`config.mk`:
```
export PLATFORM = ihp-sg13g2
export DESIGN_NAME = pwm_start_sequencer_flat
export DESIGN_NICKNAME = d
export VERILOG_FILES = /design/src/rtl/pwm_start_sequencer_if.sv /design/src/rtl/pwm_start_sequencer.sv /design/src/flat_wrapper.sv
export SDC_FILE = /design/constraint.sdc
export NUM_CORES = 1
export LEC_CHECK = 0
export ABC_CLOCK_PERIOD_IN_PS = 4050
export BUFFER_PORTS_ARGS = -buffer_cell sg13g2_buf_2
export CAP_MARGIN = 40
export CORE_MARGIN = 20
export CORE_UTILIZATION = 56
export CTS_BUF_LIST = sg13g2_buf_2 sg13g2_buf_4 sg13g2_buf_8
export CTS_CLUSTER_DIAMETER = 100
export CTS_CLUSTER_SIZE = 6
export DETAILED_ROUTE_END_ITERATION = 7
export PLACE_DENSITY = 0.77
export SYNTH_ARGS = -nofsm -noshare
export SYNTH_HDL_FRONTEND = slang
export SYNTH_SLANG_ARGS = --single-unit
```
`constraint.sdc`:
```
create_clock -name clock -period 4.05 [get_ports clock]
set_input_delay 0.405 -clock clock [delete_from_list [all_inputs] [get_ports clock]]
set_output_delay 0.405 -clock clock [all_outputs]
set_load 0.005 [all_outputs]
```
`src/rtl/pwm_start_sequencer_if.sv`:
```
// Control-side bundle for pwm_start_sequencer: start/stop requests, packed
// per-channel delays, and the sequenced enables plus status flags.
interface pwm_start_sequencer_if #(
  parameter int unsigned N_CHANNELS    = 4,
  parameter int unsigned COUNTER_WIDTH = 16
);
  logic                                start;
  logic                                stop;
  logic [N_CHANNELS*COUNTER_WIDTH-1:0] delay;
  logic [N_CHANNELS-1:0]               channel_enable;
  logic                                busy;
  logic                                running;
  logic                                done;

  modport master (
    output start, stop, delay,
    input  channel_enable, busy, running, done
  );

  modport slave (
    input  start, stop, delay,
    output channel_enable, busy, running, done
  );
endinterface

```
`src/rtl/pwm_start_sequencer.sv`:
```
// Releases N PWM channel enables at latched offsets from one start request,
// using a single shared elapsed counter. Define PWM_SEQ_REVERSE_STOP_EN for
// staggered reverse-order shutdown from RUN; otherwise stop is immediate.
module pwm_start_sequencer #(
  parameter int unsigned N_CHANNELS    = 4,
  parameter int unsigned COUNTER_WIDTH = 16
) (
  input logic                 clock,
  input logic                 reset,
  pwm_start_sequencer_if.slave bus
);

  localparam int unsigned N = N_CHANNELS;
  localparam int unsigned W = COUNTER_WIDTH;

  typedef enum logic [2:0] {
    ST_IDLE,
    ST_ARM,
    ST_SEQUENCE,
    ST_RUN
`ifdef PWM_SEQ_REVERSE_STOP_EN
    , ST_STOPPING
`endif
  } state_t;

  state_t         state;
  logic [W-1:0]   shadow [N];
  logic [W-1:0]   elapsed;
  logic [W-1:0]   max_delay;
  logic [N-1:0]   enable_q;
  logic           busy_q;
  logic           running_q;
  logic           done_q;

  logic [W-1:0]   delay_max;
  logic [N-1:0]   start_hit;
  logic           at_max;

  always_comb begin
    delay_max = '0;
    for (int unsigned i = 0; i < N; i++) begin
      if (bus.delay[i*W +: W] > delay_max) begin
        delay_max = bus.delay[i*W +: W];
      end
    end
  end

  always_comb begin
    start_hit = '0;
    for (int unsigned i = 0; i < N; i++) begin
      start_hit[i] = (elapsed == shadow[i]);
    end
  end

  assign at_max = (elapsed == max_delay);

`ifdef PWM_SEQ_REVERSE_STOP_EN
  logic [N-1:0] stop_hit;

  // Mirror of the start schedule: the largest offset is released first.
  always_comb begin
    stop_hit = '0;
    for (int unsigned i = 0; i < N; i++) begin
      stop_hit[i] = (elapsed == (max_delay - shadow[i]));
    end
  end
`endif

  always_ff @(posedge clock or negedge reset) begin
    if (!reset) begin
      state     <= ST_IDLE;
      elapsed   <= '0;
      max_delay <= '0;
      enable_q  <= '0;
      busy_q    <= 1'b0;
      running_q <= 1'b0;
      done_q    <= 1'b0;
      for (int unsigned i = 0; i < N; i++) begin
        shadow[i] <= '0;
      end
    end else begin
      done_q <= 1'b0;
      case (state)
        ST_IDLE: begin
          if (bus.start) begin
            state  <= ST_ARM;
            busy_q <= 1'b1;
          end
        end

        ST_ARM: begin
          if (bus.stop) begin
            state    <= ST_IDLE;
            busy_q   <= 1'b0;
            enable_q <= '0;
          end else begin
            for (int unsigned i = 0; i < N; i++) begin
              shadow[i] <= bus.delay[i*W +: W];
            end
            max_delay <= delay_max;
            elapsed   <= '0;
            state     <= ST_SEQUENCE;
          end
        end

        ST_SEQUENCE: begin
          if (bus.stop) begin
            state    <= ST_IDLE;
            busy_q   <= 1'b0;
            enable_q <= '0;
          end else if (at_max) begin
            // Counter parks at max_delay, so a full-scale offset never wraps.
            enable_q  <= '1;
            done_q    <= 1'b1;
            running_q <= 1'b1;
            busy_q    <= 1'b0;
            state     <= ST_RUN;
          end else begin
            enable_q <= enable_q | start_hit;
            elapsed  <= elapsed + 1'b1;
          end
        end

        ST_RUN: begin
          if (bus.stop) begin
            running_q <= 1'b0;
`ifdef PWM_SEQ_REVERSE_STOP_EN
            state     <= ST_STOPPING;
            busy_q    <= 1'b1;
            elapsed   <= '0;
`else
            state     <= ST_IDLE;
            enable_q  <= '0;
`endif
          end
        end

`ifdef PWM_SEQ_REVERSE_STOP_EN
        ST_STOPPING: begin
          if (at_max) begin
            state    <= ST_IDLE;
            busy_q   <= 1'b0;
            enable_q <= '0;
          end else begin
            enable_q <= enable_q & ~stop_hit;
            elapsed  <= elapsed + 1'b1;
          end
        end
`endif

        default: begin
          state     <= ST_IDLE;
          enable_q  <= '0;
          busy_q    <= 1'b0;
          running_q <= 1'b0;
        end
      endcase
    end
  end

  assign bus.channel_enable = enable_q;
  assign bus.busy           = busy_q;
  assign bus.running        = running_q;
  assign bus.done           = done_q;

  a_run_all_enabled: assert property (@(posedge clock) disable iff (!reset)
    bus.running |-> (&bus.channel_enable));
  a_busy_run_exclusive: assert property (@(posedge clock) disable iff (!reset)
    !(bus.busy && bus.running));
  a_done_in_run: assert property (@(posedge clock) disable iff (!reset)
    bus.done |-> bus.running);

endmodule

```
`src/flat_wrapper.sv`:
```
// flat-port wrapper written by rule: the top's interface ports become plain ports
module pwm_start_sequencer_flat 
#(
  parameter int unsigned N_CHANNELS    = 4,
  parameter int unsigned COUNTER_WIDTH = 16
)
  (clock, reset, bus_start, bus_stop, bus_delay, bus_channel_enable, bus_busy, bus_running, bus_done);
  pwm_start_sequencer_if #(.N_CHANNELS(N_CHANNELS), .COUNTER_WIDTH(COUNTER_WIDTH)) bus_i ();
  input logic clock;
  input logic reset;
  input wire logic [$bits(bus_i.start)-1:0] bus_start;
  input wire logic [$bits(bus_i.stop)-1:0] bus_stop;
  input wire logic [$bits(bus_i.delay)-1:0] bus_delay;
  output wire logic [$bits(bus_i.channel_enable)-1:0] bus_channel_enable;
  output wire logic [$bits(bus_i.busy)-1:0] bus_busy;
  output wire logic [$bits(bus_i.running)-1:0] bus_running;
  output wire logic [$bits(bus_i.done)-1:0] bus_done;
  assign bus_i.start = bus_start;
  assign bus_i.stop = bus_stop;
  assign bus_i.delay = bus_delay;
  assign bus_channel_enable = bus_i.channel_enable;
  assign bus_busy = bus_i.busy;
  assign bus_running = bus_i.running;
  assign bus_done = bus_i.done;
  pwm_start_sequencer #(.N_CHANNELS(N_CHANNELS), .COUNTER_WIDTH(COUNTER_WIDTH)) u_core (.clock(clock), .reset(reset), .bus(bus_i));
endmodule
```
==> impl_metrics.env, run 1 <==
export IMPL_ff_latch_area_um2=5140
export IMPL_syn_inst=983
export IMPL_crit_slowest_cell="o21ai_1"
export IMPL_synthFlopType="dfrbpq_1"
export IMPL_slowest_delay_ps=290
export IMPL_critical_path_peak_fanout=8
export IMPL_cp_startpoint="bus_delay[6]"
export IMPL_wirelength_um=31700
export IMPL_grt_total_usage=0.108
export IMPL_multiInputGateArea_um2=7980
export IMPL_synth_top_area_cell="dfrbpq_1"
export IMPL_dp_cells=1038
export IMPL_violations="fanout limit"
export IMPL_root_buffer="buf_8"
export IMPL_postSynthAreaPerCell_um2=14.5
export IMPL_netlist_area_um2=14300
export IMPL_power_density_nw_per_um2=226
export IMPL_reg2reg_depth=12
export IMPL_io_pins=75
export IMPL_netlist_area_leader_share=0.360
export IMPL_antenna_cells=0
export IMPL_vias=7099
export IMPL_core_um2=24700
export IMPL_antenna_found_initial=0
export IMPL_drt_iter0_drc=475
export IMPL_postCtsHoldBufs=0
export IMPL_endpoint_kind="flip-flop"
export IMPL_cts_sinks=105
export IMPL_rrSetupSlack_ps=1730
export IMPL_holdWs_ps=292
export IMPL_chipWidth_um=200
export IMPL_drv_slew=0
export IMPL_cap_violations=0
export IMPL_leakage_uw=0.674
export IMPL_setup_violations=0
export IMPL_taps=0
export IMPL_insertion_delay_ps=240
export IMPL_chipHeight_um=200
export IMPL_place_congestion=0.549
export IMPL_tns_ps=0
export IMPL_status="finished, violations left"
export IMPL_synth_area_leaders="dfrbpq_1 (36%), xnor2_1 (11%), mux2_1 (7.9%)"
export IMPL_final_area_um2=15100
export IMPL_clk_pin_slew_worst_paths_ps=40
export IMPL_crit_end="u_core.max_delay[0]"
export IMPL_drive_above_1_share=0.0904
export IMPL_finalHoldViolCount=0
export IMPL_worstMarginPinSlew_ps=523
export IMPL_drv_fanout=1
export IMPL_grt_pass1_vias=6898
export IMPL_cp_common_cell="buf_1"
export IMPL_wl_per_cell_um=29.8
export IMPL_htree_levels=4
export IMPL_startpoint_type="input pin"
export IMPL_yosysWarnings=1
export IMPL_post_cts_resized=0
export IMPL_area_delta_synth_final_pct=5.68
export IMPL_grt_ovfl_total=0
export IMPL_p_total_uw=3410
export IMPL_synth_cell_types=32
export IMPL_row_count=41
export IMPL_final_cells=1062
export IMPL_numCtsBuffers=17
export IMPL_postCtsSetupBuffers=0
export IMPL_dpl_instance_area_um2=14700
export IMPL_fin_crit_sh=0.919
export IMPL_viasPerCell=6.68
export IMPL_min_period_ps=3720
export IMPL_cts_tree="done"
export IMPL_grt_max_degree=17
export IMPL_io_buffers=74
export IMPL_crit_chain="buf_2 -> xnor2_1 -> nand4_1 -> a21o_1 -> nand3_1 -> a221oi_1 -> o21ai_1 -> buf_2 -> buf_1 -> mux2_1 -> nor2_1 -> o21ai_1 -> o21ai_1 -> buf_1 -> buf_1 -> a221oi_1 -> nand4_1 -> a221oi_1 -> buf_1 -> buf_1 -> o21ai_1 -> nand3_1"
export IMPL_route_antenna_remaining_nets=0
export IMPL_critPathKind="input pin to flip-flop"
export IMPL_clockBufferDepth=2
export IMPL_critPathRequiredTime_ps=4170
export IMPL_final_setup_skew_ps=6.07
export IMPL_hp_class="flip-flop to flip-flop"
export IMPL_synth_most_common_cell="dfrbpq_1"
export IMPL_nNetsFinal=1125
export IMPL_fmax_mhz=269
export IMPL_r2r_end="u_core.elapsed[15]"
export IMPL_r2r_start="u_core.elapsed[8]"
export IMPL_final_fill_count=1319
export IMPL_drc=0
export IMPL_firstDrtPassIters=5
export IMPL_grt_pass1_wl_um=48500
export IMPL_dieArea_um2=39900
export IMPL_crit_arrival_ps=3840
export IMPL_rsz0062_at_grt="false"
export IMPL_synth_nets=1051
export IMPL_start_util=0.578
export IMPL_worst_slew_margin_rel=0.791
export IMPL_yosys_top_cells_count="dfrbpq_1 (105), xnor2_1 (104), nand2_1 (102)"
export IMPL_peakVddDrop_uv=3300
export IMPL_ys_ff_latch=105
export IMPL_dp_final_hpwl_um=26100
export IMPL_ys_seq_area_frac=0.360
worst max-delay path, delay by kind of cell:
family          cells  cell delay, ps
buf+inv             7            1150
simple gates        5             600
compound gates      8            1450
xor+xnor            1             110
mux                 1             120
sequential cells by signal, summed over array words and instances, names as in the netlist:
register	cells
u_core.bus.busy	1
u_core.bus.channel_enable	4
u_core.bus.done	1
u_core.bus.running	1
u_core.elapsed	16
u_core.max_delay	16
u_core.shadow	64
u_core.state	2
cell usage in the layout, fill, tap and decap left out, types with 7 or more instances in the layout:
| master | netlist | routed |
|---|---|---|
| dfrbpq_1 | 105 | 105 |
| xnor2_1 | 104 | 104 |
| nand2_1 | 102 | 102 |
| o21ai_1 | 99 | 99 |
| buf_1 | 73 | 77 |
| buf_2 | 12 | 75 |
| nor2_1 | 74 | 74 |
| mux2_1 | 62 | 62 |
| inv_1 | 54 | 61 |
| a21oi_1 | 38 | 38 |
| nand3_1 | 35 | 35 |
| xor2_1 | 33 | 33 |
| nand4_1 | 28 | 28 |
| nor3_1 | 24 | 24 |
| a21o_1 | 19 | 19 |
| nand2b_1 | 17 | 17 |
| buf_8 | 6 | 17 |
| a221oi_1 | 16 | 16 |
| nor2b_1 | 13 | 13 |
| nor4_1 | 10 | 10 |
| a22oi_1 | 8 | 8 |
| and2_1 | 8 | 8 |
| nand3b_1 | 7 | 7 |
final cells by class:
class | count | share of cell area
multi-input combinational | 727 | 0.529
sequential | 105 | 0.341
inverter | 54 | 0.0195
clock buffer | 17 | 0.0266
clock inverter | 7 | 0.00252
timing repair buffer | 152 | 0.0821
through the flow:
step	setup slack (ps)	util
floorplan	993	-
global placement	252	0.594
detailed placement	151	0.594
CTS	407	0.611
global route	74.8	0.611
finish	326	0.611
worst min-delay path by stage:
| stage | endpoint | cells after the start | slack (ps) | start |
|---|---|---|---|---|
| after floorplan | u_core.shadow[30] | 2 | 270 | u_core.shadow[30] |
| after global placement | u_core.shadow[29] | 2 | 280 | u_core.shadow[29] |
| after detailed placement | u_core.shadow[29] | 2 | 280 | u_core.shadow[29] |
| after CTS | u_core.shadow[60] | 2 | 290 | u_core.shadow[60] |
| after global routing | u_core.shadow[41] | 2 | 310 | u_core.shadow[41] |
| final | u_core.shadow[29] | 2 | 290 | u_core.shadow[29] |
kinds of logic after synthesis:
group / synth area share
xor gates and xnor gates: 0.139
and+or+nand+nor: 0.212
AOI/OAI and AO/OA: 0.126
buffers and inverters: 0.0813
muxes: 0.0815
DFF: 0.360
layer usage:
metal   vias up  track usage  wire (µm)
Metal5        -            0         84
Metal2     3271        0.257      15000
Metal1     3548            -          -
Metal3      271        0.182      14900
Metal4        9            0       1680
power breakdown:
part	switching, µW	internal (µW)
registers	176	1850
clock network	254	311
logic	413	406
total	844	2570
Power figures use the tool's default switching activity.
==> inputs of run 2 (changes only) <==
--- a/config.mk
+++ b/config.mk
@@ -8,13 +8,15 @@
 export ABC_CLOCK_PERIOD_IN_PS = 4050
 export BUFFER_PORTS_ARGS = -buffer_cell sg13g2_buf_2
 export CAP_MARGIN = 40
+export CELL_PAD_IN_SITES_DETAIL_PLACEMENT = 1
+export CELL_PAD_IN_SITES_GLOBAL_PLACEMENT = 2
 export CORE_MARGIN = 20
-export CORE_UTILIZATION = 56
+export CORE_UTILIZATION = 40
 export CTS_BUF_LIST = sg13g2_buf_2 sg13g2_buf_4 sg13g2_buf_8
 export CTS_CLUSTER_DIAMETER = 100
 export CTS_CLUSTER_SIZE = 6
 export DETAILED_ROUTE_END_ITERATION = 7
-export PLACE_DENSITY = 0.77
+export PLACE_DENSITY_LB_ADDON = 0.1
 export SYNTH_ARGS = -nofsm -noshare
 export SYNTH_HDL_FRONTEND = slang
 export SYNTH_SLANG_ARGS = --single-unit
==> impl_metrics.env, run 2 (synthesis results as in run 1) <==
export IMPL_final_area_um2=15200
export IMPL_io_pins=75
export IMPL_numCtsBuffers=17
export IMPL_post_cts_resized=0
export IMPL_cts_tree="done"
export IMPL_worstMarginPinSlew_ps=587
export IMPL_postCtsHoldBufs=0
export IMPL_area_delta_synth_final_pct=6.21
export IMPL_clockBufferDepth=2
export IMPL_holdCritStartpoint="u_core.shadow[33]"
export IMPL_insertion_delay_ps=240
export IMPL_route_antenna_remaining_nets=0
export IMPL_regMostFlops="u_core.shadow"
export IMPL_critPathRequiredTime_ps=4170
export IMPL_antenna_found_initial=0
export IMPL_startpoint_type="input pin"
export IMPL_holdWs_ps=291
export IMPL_reg2reg_depth=12
export IMPL_row_count=49
export IMPL_power_switching_uw=855
export IMPL_dp_final_hpwl_um=29500
export IMPL_setup_violations=0
export IMPL_peakVddDrop_uv=7200
export IMPL_worst_slew_margin_rel=0.766
export IMPL_min_period_ps=3620
export IMPL_reg_top3="u_core.shadow (64), u_core.elapsed (16), u_core.max_delay (16)"
export IMPL_cts_sinks=105
export IMPL_root_buffer="buf_8"
export IMPL_drv_slew=0
export IMPL_fmax_mhz=276
export IMPL_place_congestion=0.510
export IMPL_drc=0
export IMPL_seq_power_share=0.585
export IMPL_viasPerCell=6.33
export IMPL_drive_above_1_share=0.0964
export IMPL_final_fill_count=2504
export IMPL_endpoint_kind="flip-flop"
export IMPL_dpl_instance_area_um2=14700
export IMPL_power_density_nw_per_um2=226
export IMPL_crit_arrival_ps=3740
export IMPL_clk_pin_slew_worst_paths_ps=30
export IMPL_violations="fanout limit"
export IMPL_drt_iter0_drc=316
export IMPL_antenna_cells=0
export IMPL_critPathKind="input pin to flip-flop"
export IMPL_cap_violations=0
export IMPL_final_cell_mix="dfrbpq_1 (105), xnor2_1 (104), nand2_1 (102)"
export IMPL_status="finished, violations left"
export IMPL_final_setup_skew_ps=8.42
export IMPL_grt_pass1_wl_um=53000
export IMPL_grt_ovfl_total=0
export IMPL_critical_path_peak_fanout=8
export IMPL_r2r_end="u_core.elapsed[15]"
export IMPL_rsz0062_at_grt="false"
export IMPL_chipWidth_um=229
export IMPL_wirelength_um=35400
export IMPL_p_int_uw=2580
export IMPL_power_clock_fraction=0.168
export IMPL_core_um2=34900
export IMPL_drv_fanout=1
export IMPL_leakage_uw=1.21
export IMPL_wl_per_cell_um=33.1
export IMPL_fin_crit_sh=0.894
export IMPL_p_comb_frac=0.248
export IMPL_rrSetupSlack_ps=1680
export IMPL_taps=0
export IMPL_r2r_start="u_core.elapsed[14]"
export IMPL_hp_class="flip-flop to flip-flop"
export IMPL_grt_pass1_vias=7372
export IMPL_firstDrtPassIters=4
export IMPL_io_buffers=74
export IMPL_dieArea_um2=52400
export IMPL_tns_ps=0
export IMPL_nNetsFinal=1131
export IMPL_largest_register_ffs=64
export IMPL_grt_total_usage=0.0912
export IMPL_chipHeight_um=229
export IMPL_postCtsSetupBuffers=0
export IMPL_vias=6760
export IMPL_grt_max_degree=17
export IMPL_min_path_cells=2
export IMPL_final_common_cell="dfrbpq_1"
export IMPL_switching_share=0.249
export IMPL_finalHoldViolCount=0
export IMPL_start_util=0.409
export IMPL_hold_end="u_core.shadow[33]"
export IMPL_htree_levels=4
run 2: changes by cell type in the layout (fill, tap and decap cells not counted):
cell | previous run | this run
buf_1 | 77 | 76
buf_8 | 17 | 18
buf_2 | 75 | 80
buf_4 | 0 | 1
run 2: worst max-delay path, cell delays in order:
cell	delay, ps
buf_2	110
xnor2_1	110
nand4_1	180
a21o_1	150
nand3_1	40
a221oi_1	60
o21ai_1	350
buf_2	200
buf_4	130
mux2_1	180
nor2_1	70
o21ai_1	90
buf_1	160
buf_1	130
and4_1	100
nor4_1	180
and4_1	250
nand4_1	170
buf_1	120
a221oi_1	90
buf_2	150
buf_2	130
or4_1	100
nand3_1	70
run 2: worst max-delay path by stage:
stage | endpoint | cells past startpoint | slack, ps | from
2_1_floorplan | u_core.max_delay[4] | 21 | 990 | bus_delay[12]
3_3_place_gp | u_core.max_delay[6] | 24 | 250 | bus_delay[12]
3_5_place_dp | u_core.max_delay[6] | 24 | 200 | bus_delay[20]
4_1_cts | u_core.max_delay[6] | 24 | 460 | bus_delay[20]
5_1_grt | u_core.max_delay[6] | 24 | 120 | bus_delay[20]
6_report | u_core.max_delay[2] | 24 | 430 | bus_delay[20]
run 2: power by group through the flow:
| stage | combinational [µW] | clock [µW] | sequential, µW |
|---|---|---|---|
| detailed placement | 853 | 0 | 2030 |
| global placement | 846 | 0 | 2030 |
| global route | 947 | 624 | 2040 |
| finish | 850 | 575 | 2010 |
| CTS | 855 | 585 | 2010 |
| floorplan | 642 | 0 | 1960 |
run 2: layout make-up:
cell class	count	area [µm²]	share of cell area
clock buffer	17	401	0.0264
sequential	105	5140	0.339
multi-input combinational	727	7980	0.526
clock inverter	7	38.1	0.00251
timing repair buffer	158	1320	0.0867
inverter	54	294	0.0194
run 2: per-stage QoR:
step                      worst slack, ps  cells  total power, µW   util
final                                 428   1068             3430  0.434
after global routing                  125   1068             3610  0.434
after CTS                             463   1068             3450  0.434
after detailed placement              205   1044             2880  0.422
after global placement                250   1044             2870  0.422
after floorplan                       993    983             2600      -
run 2: per-layer routing:
layer,track usage,routed length [µm],part of all wire,vias to the layer above
Metal4,0.000169,460,0.013,0
Metal2,0.215,18100,0.51,3128
Metal5,0,0,0,-
Metal1,-,-,-,3555
Metal3,0.156,16800,0.47,77
==> inputs of run 3 (changes only) <==
--- a/config.mk
+++ b/config.mk
@@ -17,6 +17,7 @@
 export CTS_CLUSTER_SIZE = 6
 export DETAILED_ROUTE_END_ITERATION = 7
 export PLACE_DENSITY_LB_ADDON = 0.1
+export RECOVER_POWER = 25
 export SYNTH_ARGS = -nofsm -noshare
 export SYNTH_HDL_FRONTEND = slang
 export SYNTH_SLANG_ARGS = --single-unit
==> impl_metrics.env, run 3 (synthesis results as in run 1) <==
export IMPL_critPathRequiredTime_ps=4160
export IMPL_grt_ovfl_total=0
export IMPL_insertion_delay_ps=240
export IMPL_cp_num_cells=24
export IMPL_violations="fanout limit"
export IMPL_crit_arrival_ps=3730
export IMPL_crit_chain="buf_2 -> xnor2_1 -> nand4_1 -> a21o_1 -> nand3_1 -> a221oi_1 -> o21ai_1 -> buf_2 -> buf_4 -> mux2_1 -> nor2_1 -> o21ai_1 -> buf_1 -> buf_1 -> and4_1 -> nor4_1 -> and4_1 -> nand4_1 -> buf_1 -> a221oi_1 -> buf_2 -> buf_2 -> or4_1 -> nand3_1"
export IMPL_critPathBufInv=8
export IMPL_drc=0
export IMPL_switching_share=0.249
export IMPL_tns_ps=0
export IMPL_final_fill_count=2504
export IMPL_io_pins=75
export IMPL_cp_common_cell="buf_2"
export IMPL_drv_fanout=1
export IMPL_rrSetupSlack_ps=1660
export IMPL_vias=6788
export IMPL_crit_slowest_cell="o21ai_1"
export IMPL_grt_max_degree=17
export IMPL_worst_slew_margin_rel=0.759
export IMPL_final_common_cell="dfrbpq_1"
export IMPL_start_util=0.409
export IMPL_cap_violations=0
export IMPL_min_period_ps=3620
export IMPL_numCtsBuffers=17
export IMPL_clk_pin_slew_worst_paths_ps=30
export IMPL_postCtsSetupBuffers=0
export IMPL_fmax_mhz=276
export IMPL_area_delta_synth_final_pct=6.13
export IMPL_grt_total_usage=0.0912
export IMPL_place_congestion=0.510
export IMPL_endpoint_kind="flip-flop"
export IMPL_startpoint_type="input pin"
export IMPL_dp_final_hpwl_um=29500
export IMPL_root_buffer="buf_8"
export IMPL_power_switching_uw=855
export IMPL_drv_slew=0
export IMPL_seq_power_share=0.585
export IMPL_final_setup_skew_ps=9.01
export IMPL_power_density_nw_per_um2=226
export IMPL_final_core_utilization=0.434
export IMPL_antenna_found_initial=0
export IMPL_nNetsFinal=1131
export IMPL_drt_iter0_drc=294
export IMPL_critical_path_peak_fanout=8
export IMPL_reg_top3="u_core.shadow (64), u_core.elapsed (16), u_core.max_delay (16)"
export IMPL_power_clock_fraction=0.168
export IMPL_wl_per_cell_um=33.1
export IMPL_row_count=49
export IMPL_leakage_uw=1.21
export IMPL_route_antenna_remaining_nets=0
export IMPL_holdWs_ps=291
export IMPL_core_um2=34900
export IMPL_chipWidth_um=229
export IMPL_antenna_cells=0
export IMPL_cp_startpoint="bus_delay[20]"
export IMPL_multiInputGateArea_um2=7980
export IMPL_worstMarginPinSlew_ps=604
export IMPL_setup_violations=0
export IMPL_critPathTopFamily="simple AND/OR/NAND/NOR gates"
export IMPL_grt_pass1_wl_um=53000
export IMPL_htree_levels=4
export IMPL_chipHeight_um=229
export IMPL_dieArea_um2=52400
export IMPL_p_comb_frac=0.247
export IMPL_peakVddDrop_uv=7200
export IMPL_post_cts_resized=0
export IMPL_clockBufferDepth=2
export IMPL_drive_above_1_share=0.0908
export IMPL_largest_register_ffs=64
export IMPL_reg2reg_depth=12
export IMPL_crit_end="u_core.max_delay[2]"
export IMPL_final_cell_mix="dfrbpq_1 (105), xnor2_1 (104), nand2_1 (102)"
export IMPL_ff_latch_area_um2=5140
export IMPL_fin_crit_sh=0.893
export IMPL_grt_pass1_vias=7372
export IMPL_slowest_delay_ps=350
export IMPL_cts_tree="done"
export IMPL_wirelength_um=35300
export IMPL_viasPerCell=6.36
export IMPL_finalHoldViolCount=0
export IMPL_firstDrtPassIters=5
export IMPL_cts_sinks=105
export IMPL_taps=0
export IMPL_hp_class="flip-flop to flip-flop"
export IMPL_status="finished, violations left"
export IMPL_postCtsHoldBufs=0
export IMPL_rsz0062_at_grt="false"
export IMPL_io_buffers=74
export IMPL_critPathKind="input pin to flip-flop"
export IMPL_p_int_uw=2580
export IMPL_r2r_end="u_core.elapsed[15]"
export IMPL_regMostFlops="u_core.shadow"
export IMPL_r2r_start="u_core.elapsed[14]"
[run 3: changes by cell type in the layout (fill, tap and decap cells not counted)]
cell and delta:
buf_1 +6, buf_2 -6
[run 3: cell type report]
cell class	instances	share of cell area
Clock buffer	17	0.0264
Timing Repair Buffer	158	0.0860
Inverter	54	0.0194
Sequential cell	105	0.339
Clock inverter	7	0.00251
Multi-Input combinational cell	727	0.526
[run 3: worst min-delay path by stage]
stage | from | end | slack [ps] | cells after the start
floorplan | u_core.shadow[30] | u_core.shadow[30] | 270 | 2
detailed placement | u_core.shadow[26] | u_core.shadow[26] | 290 | 2
CTS | u_core.shadow[19] | u_core.shadow[19] | 300 | 2
global placement | u_core.shadow[22] | u_core.shadow[22] | 280 | 2
global route | u_core.shadow[12] | u_core.shadow[12] | 310 | 2
finish | u_core.shadow[33] | u_core.shadow[33] | 290 | 2
[run 3: through the flow]
stage / setup WS, ps / std cells / cell area (µm²) / power [µW]
2_1_floorplan: 993 / 983 / 14300 / 2600
3_3_place_gp: 250 / 1044 / 14700 / 2870
3_5_place_dp: 205 / 1044 / 14700 / 2880
4_1_cts: 463 / 1068 / 15200 / 3450
5_1_grt: 125 / 1068 / 15200 / 3610
6_report: 432 / 1068 / 15200 / 3430
[run 3: power by group through the flow]
stage,combinational (µW),clock [µW],sequential [µW]
final,849,575,2010
after global placement,846,0,2030
after floorplan,642,0,1960
after global routing,946,624,2040
after CTS,855,585,2010
after detailed placement,853,0,2030
[run 3: worst reg2reg max path, stage by stage (launching register included)]
cell	delay, ps
dfrbpq_1	330
xnor2_1	190
nand4_1	150
nor4_1	530
nor2_1	240
nor2_1	170
nor3_1	140
nand3_1	100
nor2_1	70
and2_1	120
nand4_1	80
xor2_1	120
nor2_1	50
[run 3: routing by layer]
layer / vias to the layer above / share of wire / global-route usage / wire, µm
Metal1: 3555 / - / - / -
Metal2: 3155 / 0.51 / 0.215 / 18200
Metal3: 78 / 0.48 / 0.156 / 16800
Metal4: 0 / 0.010 / 0.000169 / 358
Metal5: - / 0 / 0 / 0
